`src/rtl/opp_m_if.sv`:
```
//------------------------------------------------------------------------------
// opp_m_if : row in/out bundle for the opp_m matrix negation unit
// Revision : 1.0
//------------------------------------------------------------------------------
`default_nettype none

interface opp_m_if;
   logic        in_valid;
   logic [39:0] m_1;
   logic        out_valid;
   logic [39:0] m_out;
   logic [4:0]  ovf;

   modport master (
      output in_valid,
      output m_1,
      input  out_valid,
      input  m_out,
      input  ovf
   );

   modport slave (
      input  in_valid,
      input  m_1,
      output out_valid,
      output m_out,
      output ovf
   );
endinterface

`default_nettype wire

```
`src/rtl/opp_m.sv`:
```
//------------------------------------------------------------------------------
// opp_m : registered five-lane signed 8-bit row negation, one row per cycle.
//         OPP_M_SATURATE_EN maps -128 to +127 instead of wrapping.
// Revision : 1.0
//------------------------------------------------------------------------------
`default_nettype none

module opp_m (
   input  wire logic clk,
   input  wire logic rst,
   opp_m_if.slave    bus
);

   localparam int          c_lanes = 5;
   localparam logic [7:0]  c_min   = 8'h80;
`ifdef OPP_M_SATURATE_EN
   localparam logic [7:0]  c_max   = 8'h7F;
`endif

   logic [39:0] w_neg;
   logic [4:0]  w_ovf;

   logic        r_valid;
   logic [39:0] r_out;
   logic [4:0]  r_ovf;

   // Each lane negates in isolation so no carry crosses a lane boundary.
   for (genvar i = 0; i < c_lanes; i++) begin : g_lane
      logic [7:0] w_x;
      assign w_x      = bus.m_1[8*i +: 8];
      assign w_ovf[i] = (w_x == c_min);
`ifdef OPP_M_SATURATE_EN
      assign w_neg[8*i +: 8] = w_ovf[i] ? c_max : (~w_x + 8'd1);
`else
      assign w_neg[8*i +: 8] = ~w_x + 8'd1;
`endif
   end

   always_ff @(posedge clk or posedge rst) begin
      if (rst) begin
         r_valid <= 1'b0;
         r_out   <= 40'h0;
         r_ovf   <= 5'b0;
      end else if (bus.in_valid) begin
         r_valid <= 1'b1;
         r_out   <= w_neg;
         r_ovf   <= w_ovf;
      end else begin
         r_valid <= 1'b0;
      end
   end

   assign bus.out_valid = r_valid;
   assign bus.m_out     = r_out;
   assign bus.ovf       = r_ovf;

endmodule

`default_nettype wire

```
`src/flat_wrapper.sv`:
```
// flat-port wrapper written by rule: the top's interface ports become plain ports
module opp_m_flat 
  (clk, rst, bus_in_valid, bus_m_1, bus_out_valid, bus_m_out, bus_ovf);
  opp_m_if bus_i ();
  input  wire logic clk;
  input  wire logic rst;
  input wire logic [$bits(bus_i.in_valid)-1:0] bus_in_valid;
  input wire logic [$bits(bus_i.m_1)-1:0] bus_m_1;
  output wire logic [$bits(bus_i.out_valid)-1:0] bus_out_valid;
  output wire logic [$bits(bus_i.m_out)-1:0] bus_m_out;
  output wire logic [$bits(bus_i.ovf)-1:0] bus_ovf;
  assign bus_i.in_valid = bus_in_valid;
  assign bus_i.m_1 = bus_m_1;
  assign bus_out_valid = bus_i.out_valid;
  assign bus_m_out = bus_i.m_out;
  assign bus_ovf = bus_i.ovf;
  opp_m u_core (.clk(clk), .rst(rst), .bus(bus_i));
endmodule
```
`config.mk`:
```
export PLATFORM = asap7
export DESIGN_NAME = opp_m_flat
export DESIGN_NICKNAME = d
export VERILOG_FILES = /design/src/rtl/opp_m_if.sv /design/src/rtl/opp_m.sv /design/src/flat_wrapper.sv
export SDC_FILE = /design/constraint.sdc
export NUM_CORES = 1
export LEC_CHECK = 0
export BUFFER_PORTS_ARGS = -buffer_cell BUFx2_ASAP7_75t_R
export CAP_MARGIN = 10
export CORE_MARGIN = 1
export CORE_UTILIZATION = 45
export CORNER = TC
export CTS_CLUSTER_DIAMETER = 20
export DETAILED_ROUTE_END_ITERATION = 16
export HOLD_SLACK_MARGIN = 12.0
export PLACE_DENSITY_LB_ADDON = 0.2
export SLEW_MARGIN = 20
export SYNTH_ARGS = -nofsm -noshare
export SYNTH_HDL_FRONTEND = slang
export SYNTH_SLANG_ARGS = --single-unit
```
`constraint.sdc`:
```
# times in ps, capacitances in fF
create_clock -name clk -period 200 [get_ports clk]
set_input_delay 40 -clock clk [delete_from_list [all_inputs] [get_ports clk]]
set_output_delay 40 -clock clk [all_outputs]
set_load 1 [all_outputs]
```
==> impl_metrics.json, run 1 <==
{
  "status": "finished, final reports clean",
  "tightest_slew_ps": 75.20,
  "clk_latency_ps": 54,
  "dieWidth_um": 11.11,
  "cts_buffers": 5,
  "drive_gt1_share_pct": 47.57,
  "yosysSeqAreaShare_pct": 46.70,
  "path_clk_slew_ps": 38,
  "clock-sinks": 46,
  "globalplace.congestion": 0.5310,
  "drt_iter0_markers": 48,
  "finalNetCount": 516,
  "min_path_type": "in2reg",
  "crit_required_ps": 160,
  "synth_top_cell_area_share_pct": 46.70,
  "utilization_pct": 68.56,
  "hold_path.startpoint": "bus_m_1[29]",
  "htree_levels": 2,
  "cp_max_fo": 2,
  "r2r_slack_ps": 45,
  "r2r-end": "u_core.bus.m_out[7]",
  "power_density_nw_per_um2": 10520,
  "setup_viol": 0,
  "async_flop_share_pct": 100.0,
  "p_leak_nw": 39.23,
  "synth_flop_cell": "DFFASRHQNx1",
  "grt.total_usage_pct": 7.525,
  "ant_nets": 0,
  "worst_setup_path_end_kind": "primary output",
  "drt-vias-per-instance": 5.568,
  "via_count": 3001,
  "clk_path_buf_depth": 2,
  "wl_um": 756,
  "start_util_pct": 46.19,
  "ios": 89,
  "slew_viol_final": 0,
  "period_share_pct": 99.21,
  "hold_depth": 3,
  "place_hpwl_um": 574.8,
  "avgSynthCellArea_um2": 0.1453,
  "grt_max_degree": 35,
  "overflow": 0,
  "regToRegStartpoint": "u_core.bus.m_out[7]",
  "dp_slack_ps": -19.39,
  "reg2reg_depth": 4,
  "cts-root-buf": "BUFx2",
  "min_to": "u_core.bus.m_out[30]",
  "synthTopCellsByArea": "DFFASRHQNx1, INVx1, XOR2x2, NOR2x1, AO21x1",
  "ys_types": 24,
  "diodes": 0,
  "rsz0062_at_grt": "true",
  "io_buffers": 88,
  "period_needed_ps": 198.4,
  "synth.largest_area_cell": "DFFASRHQNx1",
  "instances_no_fill": 539,
  "fp.dieH_um": 11.11,
  "setup_ws_ps": 1.574,
  "rows": 33,
  "power.total_uw": 582.8,
  "hold_viol_final": 0,
  "peakVddDrop_uv": 3450,
  "maxSlewHeadroom_pct": 76.50,
  "skew_ps": 0,
  "crit_type": "reg2out",
  "grt_pass1_wl_um": 1244,
  "syn_inst": 257,
  "dieArea_um2": 123.4,
  "placed_cells": 481,
  "cts_tree": "done",
  "start_kind": "flip-flop",
  "coreArea_um2": 80.83,
  "cap_violations": 0,
  "post-route-drc-count": 0,
  "fmax_mhz": 5040,
  "area_growth_pct": 48.42,
  "wl_per_cell_um": 1.403,
  "cp.arrival_ps": 158,
  "dr.pass1.iters": 4,
  "synth_warnings": 1,
  "grt_pass1_vias": 2917,
  "synth_seq_cells": 46,
  "synth_area_um2": 37.34
}
==> critical path, cell delays in order (launching register included) <==
cell and delay [ps]:
DFFASRHQNx1 72, INVx1 14, BUFx3 18
==> flip-flops by register name, indices dropped and copies added (netlist names) <==
register	cells
u_core.bus.out_valid	1
u_core.bus.m_out	40
u_core.bus.ovf	5
==> cells by family after synthesis <==
logic type                synth area share [%]
and+or+nand+nor                          19.80
DFF                                      46.70
xor gates and xnor gates                 8.161
AOI/OAI and AO/OA                        17.61
other                                   0.1171
buffers and inverters                    7.614
==> cell usage in the layout, fill, tap and decap left out <==
cell,n
OAI21x1,10
AND3x1,4
INVx1,49
AO22x1,1
OR2x2,1
TIEHIx1,46
XNOR2x2,6
BUFx2,75
OR4x2,1
AO31x2,5
INVx2,1
OR3x1,9
AND2x2,3
OA21x2,10
NAND2x1,19
BUFx3,102
NOR3x1,5
OA211x2,5
XOR2x2,13
OAI22x1,5
AOI21x1,1
DFFASRHQNx1,46
OR4x1,4
AO21x1,19
NOR2x1,20
BUFx6f,3
OR5x1,10
==> synth_stat cells (all sizes together) (3+ instances only) <==
library cell / instances
AND2: 3
AND3: 4
AO21: 19
AO31: 5
BUF: 9
DFFASRHQN: 46
INV: 50
NAND2: 19
NOR2: 20
NOR3: 5
OA21: 10
OA211: 5
OAI21: 10
OAI22: 5
OR3: 9
OR4: 5
OR5: 10
XNOR2: 6
XOR2: 13
==> power by group <==
group          internal (mW)  switching, mW  total [mW]
clock                 0.0355         0.0799       0.115
sequential             0.241         0.0128       0.253
combinational          0.122         0.0922       0.214
total                  0.398          0.185       0.583
==> metrics by stage <==
stage	TNS (ps)	hold WS [ps]	area, µm²
detailed placement	-129.7	56.00	50.16
floorplan	0	29.62	39.31
global route	-63.75	12.18	55.42
finish	0	14.41	55.42
global placement	-109.5	55.57	50.16
CTS	-5.629	12.40	53.03
==> per-layer routing <==
layer	vias up	track usage [%]	part of all wire, %	routed length (µm)
M7	-	0	0	0
M6	0	0	0	0
M5	0	2.730	4.9	37
M4	42	3.252	10	76
M3	161	14.65	47	359
M2	1573	16.30	37	282
M1	1225	-	-	-
==> worst max-delay path by stage <==
| stage | start | to | slack (ps) |
|---|---|---|---|
| 2_1_floorplan | bus_m_1[9] | u_core.bus.m_out[15] | 5 |
| 3_3_place_gp | bus_m_1[9] | u_core.bus.m_out[15] | -18 |
| 3_5_place_dp | bus_m_1[9] | u_core.bus.m_out[15] | -19 |
| 4_1_cts | u_core.bus.m_out[35] | bus_m_out[35] | -3 |
| 5_1_grt | u_core.bus.m_out[28] | bus_m_out[28] | -7 |
| 6_report | u_core.bus.m_out[28] | bus_m_out[28] | 2 |
==> repair_timing <==
item | 4_1_cts | 5_1_grt
hold buffers | 11 | 1
setup endpoints to repair | 22 | 40
resized for setup | 5 | 27
setup buffers | 17 | 22
endpoints found under the hold margin | 55 | 1
==> area by class of cell <==
class | instances | area [µm²]
Inverter | 50 | 2.202
Fill cell | 475 | 25.41
Timing Repair Buffer | 173 | 14.32
Multi-Input combinational cell | 151 | 17.01
Clock buffer | 7 | 0.5103
Tie cell | 46 | 2.012
Tap cell | 66 | 1.925
Sequential cell | 46 | 17.44
(Power assumes the default switching activity.)
==> run 2: changes to the inputs <==
GPL_TIMING_DRIVEN = 0   (was unset)
==> impl_metrics.json, run 2 (synthesized netlist as in run 1, its figures left out) <==
{
  "status": "finished, final reports clean",
  "crit_type": "reg2out",
  "grt_pass1_wl_um": 1342,
  "layout_common_cells": "BUFx2, BUFx3, INVx1, DFFASRHQNx1, TIEHIx1",
  "post-route-drc-count": 0,
  "period_share_pct": 100.0,
  "ant_nets": 0,
  "grt_max_degree": 26,
  "nFillCells": 481,
  "p_sw_uw": 188.7,
  "peakVddDrop_uv": 3952,
  "coreArea_um2": 80.83,
  "fp.dieH_um": 11.11,
  "rows": 33,
  "clk_path_buf_depth": 2,
  "cts-root-buf": "BUFx2",
  "maxSlewHeadroom_pct": 66.59,
  "area_growth_pct": 45.61,
  "rsz0062_at_grt": "true",
  "min_path_type": "in2reg",
  "clock_power_share_pct": 21.2,
  "start_util_pct": 46.19,
  "power.internal_uw": 402.1,
  "grt_pass1_vias": 2970,
  "placed_cells": 457,
  "dieArea_um2": 123.4,
  "power_density_nw_per_um2": 10870,
  "globalplace.congestion": 0.5179,
  "fmax_mhz": 5000,
  "drt_iter0_markers": 67,
  "setup_viol": 0,
  "cp.arrival_ps": 160,
  "cpPeakStageDelay_ps": 72,
  "wl_per_cell_um": 1.617,
  "crit_required_ps": 160,
  "instances_no_fill": 527,
  "power.total_uw": 590.8,
  "start_kind": "flip-flop",
  "grt.total_usage_pct": 8.443,
  "cap_violations": 0,
  "dr.pass1.iters": 2,
  "path_clk_slew_ps": 40,
  "hold_viol_final": 0,
  "cp_max_fo": 2,
  "cp_top_family": "flip-flops",
  "ios": 89,
  "overflow": 0,
  "htree_levels": 2,
  "clk_latency_ps": 54,
  "wl_um": 852,
  "cts_buffers": 5,
  "skew_ps": 0,
  "final_common_cell": "BUFx2",
  "tightest_slew_ps": 106.9,
  "worst_setup_path_end_kind": "primary output",
  "dieWidth_um": 11.11,
  "cts_tree": "done",
  "clock-sinks": 46,
  "diodes": 0,
  "critPathBufInv": 2,
  "finalNetCount": 505,
  "place_hpwl_um": 608.3,
  "power_frac_seq_pct": 42.8,
  "period_needed_ps": 200.0,
  "fin_area_um2": 54.37,
  "switching_share_pct": 31.94,
  "cp_cell_sequence": "INVx1 -> BUFx3",
  "io_buffers": 88,
  "drive_gt1_share_pct": 46.20,
  "whs_ps": 15.23,
  "cpMaxStageDelayCell": "DFFASRHQNx1",
  "drt-vias-per-instance": 5.820,
  "setup_ws_ps": 0.006231,
  "pwr-share-comb_pct": 36.0,
  "dpl_cell_area_um2": 47.98,
  "via_count": 3067,
  "largest_register_ffs": 40,
  "p_leak_nw": 37.67,
  "slew_viol_final": 0,
  "dp_slack_ps": -24.72
}
[run 2: cell count changes in the layout (fill, tap and decap cells not counted), sizes merged]
cell	change
BUF	-12
[run 2: layer usage]
metal	track usage, %	wire, µm	vias up
M1	-	-	1202
M2	17.94	320	1657
M3	17.59	419	166
M4	3.219	79	42
M5	2.355	31	0
M6	0	0	0
M7	0	0	-
[run 2: layout make-up]
cell class,count,area (µm²),share of cell area [%]
inverters,50,2.202,4.049
repair buffers,153,12.58,23.14
well taps,66,1.925,3.540
tie cells,46,2.012,3.701
clock buffers,6,0.5395,0.9922
multi-input cells,151,17.01,31.30
flip-flops and latches,46,17.44,32.07
plain buffers,9,0.6561,1.207
[run 2: worst paths after layout]
| kind | from | end | depth (start not counted) | slack, ps |
|---|---|---|---|---|
| hold reg to reg | u_core.bus.ovf[2] | u_core.bus.ovf[2] | 2 | 67 |
| setup / recovery | u_core.bus.ovf[3] | bus_ovf[3] | 2 | 0.006 |
| hold / removal | bus_m_1[21] | u_core.bus.m_out[22] | 3 | 15 |
| max in group asynchronous | rst | u_core.bus.m_out[16] | 4 | 105 |
| min in group asynchronous | rst | u_core.bus.ovf[0] | 3 | 16 |
| setup reg to reg | u_core.bus.m_out[31] | u_core.bus.m_out[31] | 4 | 39 |
[run 2: timing repair]
action	CTS	global route
setup endpoints to repair	24	45
hold buffers	19	2
endpoints found under the hold margin	37	2
setup buffers	21	22
resized for setup	6	32
[run 2: worst min-delay path, cell delays in order]
cell     delay [ps]
BUFx2            20
OAI21x1          11
AO31x2           20
[run 2: stage by stage]
step | util, % | TNS [ps]
2_1_floorplan | - | 0
3_5_place_dp | 59.36 | -373.1
3_3_place_gp | 58.95 | -534.6
5_1_grt | 67.26 | -113.6
6_report | 67.26 | 0
4_1_cts | 64.12 | -5.685
[run 2: power groups by stage]
| stage | logic [mW] | registers (mW) | clock network, mW |
|---|---|---|---|
| 2_1_floorplan | 0.0963 | 0.262 | 0 |
| 3_3_place_gp | 0.159 | 0.264 | 0 |
| 6_report | 0.213 | 0.253 | 0.125 |
| 4_1_cts | 0.187 | 0.254 | 0.127 |
| 3_5_place_dp | 0.162 | 0.264 | 0 |
| 5_1_grt | 0.224 | 0.255 | 0.133 |
==> run 3: changes to the inputs <==
CORE_UTILIZATION = 48   (was 45)
==> impl_metrics.json, run 3 (synthesized netlist as in run 1, its figures left out) <==
{
  "cp_max_fo": 2,
  "worst_setup_path_end_kind": "primary output",
  "status": "finished, final reports clean",
  "cpPeakStageDelay_ps": 72,
  "path_clk_slew_ps": 40,
  "cp_cell_sequence": "INVx1 -> BUFx3",
  "period_needed_ps": 199.9,
  "place_hpwl_um": 612.3,
  "tightest_slew_ps": 64.84,
  "final_common_cell": "BUFx2",
  "peakVddDrop_uv": 3247,
  "crit_required_ps": 160,
  "coreArea_um2": 75.58,
  "cts-root-buf": "BUFx2",
  "power.total_uw": 582.9,
  "cts_tree": "done",
  "drive_gt1_share_pct": 46.32,
  "fp.dieH_um": 10.82,
  "grt_pass1_wl_um": 1310,
  "utilization_pct": 71.84,
  "clk_path_buf_depth": 2,
  "crit_type": "reg2out",
  "finalNetCount": 505,
  "power_density_nw_per_um2": 10740,
  "diodes": 0,
  "overflow": 0,
  "area_growth_pct": 45.41,
  "slew_viol_final": 0,
  "ant_nets": 0,
  "grt_max_degree": 23,
  "fmax_mhz": 5003,
  "clk_latency_ps": 54,
  "maxSlewHeadroom_pct": 79.74,
  "via_count": 3048,
  "critPathBufInv": 2,
  "dieWidth_um": 10.82,
  "cts_buffers": 5,
  "largest_register_ffs": 40,
  "cp_top_family": "flip-flops",
  "p_leak_nw": 37.55,
  "grt_pass1_vias": 2934,
  "rows": 32,
  "start_kind": "flip-flop",
  "cp.arrival_ps": 160,
  "drt_iter0_markers": 68,
  "post-route-drc-count": 0,
  "hold_viol_final": 0,
  "skew_ps": 0,
  "start_util_pct": 49.40,
  "wl_m3_um": 426,
  "nFillCells": 416,
  "top_layer_used": "M5",
  "globalplace.congestion": 0.5183,
  "m2Wirelength_um": 301,
  "grt.total_usage_pct": 8.963,
  "wl_um": 859,
  "cap_violations": 0,
  "dr.pass1.iters": 3,
  "ios": 89,
  "period_share_pct": 99.94,
  "layout_common_cells": "BUFx2, BUFx3, INVx1, DFFASRHQNx1, TIEHIx1",
  "dr_wl_m4_um": 83,
  "setup_viol": 0,
  "dieArea_um2": 117.1,
  "htree_levels": 2,
  "drt-vias-per-instance": 5.795,
  "io_buffers": 88,
  "clock-sinks": 46,
  "min_path_type": "in2reg",
  "rsz0062_at_grt": "true",
  "cpMaxStageDelayCell": "DFFASRHQNx1",
  "wl_per_cell_um": 1.633
}
==> run 3: cell count changes in the layout (fill, tap and decap cells not counted), sizes merged <==
cell,change
BUF,+1
==> run 3: final cells by class <==
class	count	area (µm²)	share of cell area [%]
Buffer	9	0.6561	1.208
Tie cell	46	2.012	3.706
Timing Repair Buffer	153	12.60	23.20
Multi-Input combinational cell	151	17.01	31.34
Clock buffer	7	0.5103	0.9398
Sequential cell	46	17.44	32.12
Inverter	50	2.202	4.055
Tap cell	64	1.866	3.437
==> run 3: final timing paths <==
check	startpoint	endpoint	slack (ps)	depth (start not counted)
worst max-delay path	u_core.bus.ovf[3]	bus_ovf[3]	0.1	2
worst min-delay path	bus_m_1[5]	u_core.bus.m_out[6]	16	3
worst max register to register	u_core.bus.m_out[6]	u_core.bus.m_out[6]	44	4
worst min register to register	u_core.bus.m_out[22]	u_core.bus.m_out[22]	66	2
max in group asynchronous	rst	u_core.bus.m_out[16]	84	6
min in group asynchronous	rst	u_core.bus.ovf[4]	23	4
==> run 3: power breakdown <==
part           switching [mW]  total [mW]  internal, mW
clock network          0.0815       0.117        0.0354
logic                  0.0942       0.212         0.118
registers              0.0131       0.254         0.241
total                   0.189       0.583         0.394
==> run 3: worst register-to-register path, delay by kind of cell, from the launching register on <==
kind / cells / stage delay (ps)
flip-flops: 1 / 68
AO/OA/AOI/OAI: 1 / 26
AND/OR/NAND/NOR: 1 / 11
buffers and inverters: 2 / 41
==> run 3: stage by stage <==
step / TNS [ps] / instances / setup WS (ps) / instance area (µm²) / hold WS, ps
floorplan: 0 / 302 / 4.732 / 39.31 / 29.62
global placement: -520.4 / 454 / -24.31 / 47.59 / 47.81
detailed placement: -356.7 / 456 / -24.61 / 48.01 / 47.93
CTS: -4.806 / 500 / -1.922 / 51.55 / 12.37
global route: -117.1 / 526 / -7.970 / 54.30 / 13.01
finish: 0 / 526 / 0.1232 / 54.30 / 16.05
==> run 3: per-layer routing <==
metal  up-vias  track usage, %
M6           0               0
M1        1203               -
M5           0           3.444
M3         182           18.21
M2        1615           18.69
M7           -               0
M4          48           3.529
==> run 3: timing repair <==
item                                   CTS  global route
setup buffers                           17            22
endpoints found under the hold margin   29             4
pin swaps                                0             0
setup endpoints to repair               21            44
hold buffers                            20             4
resized for setup                        6            36
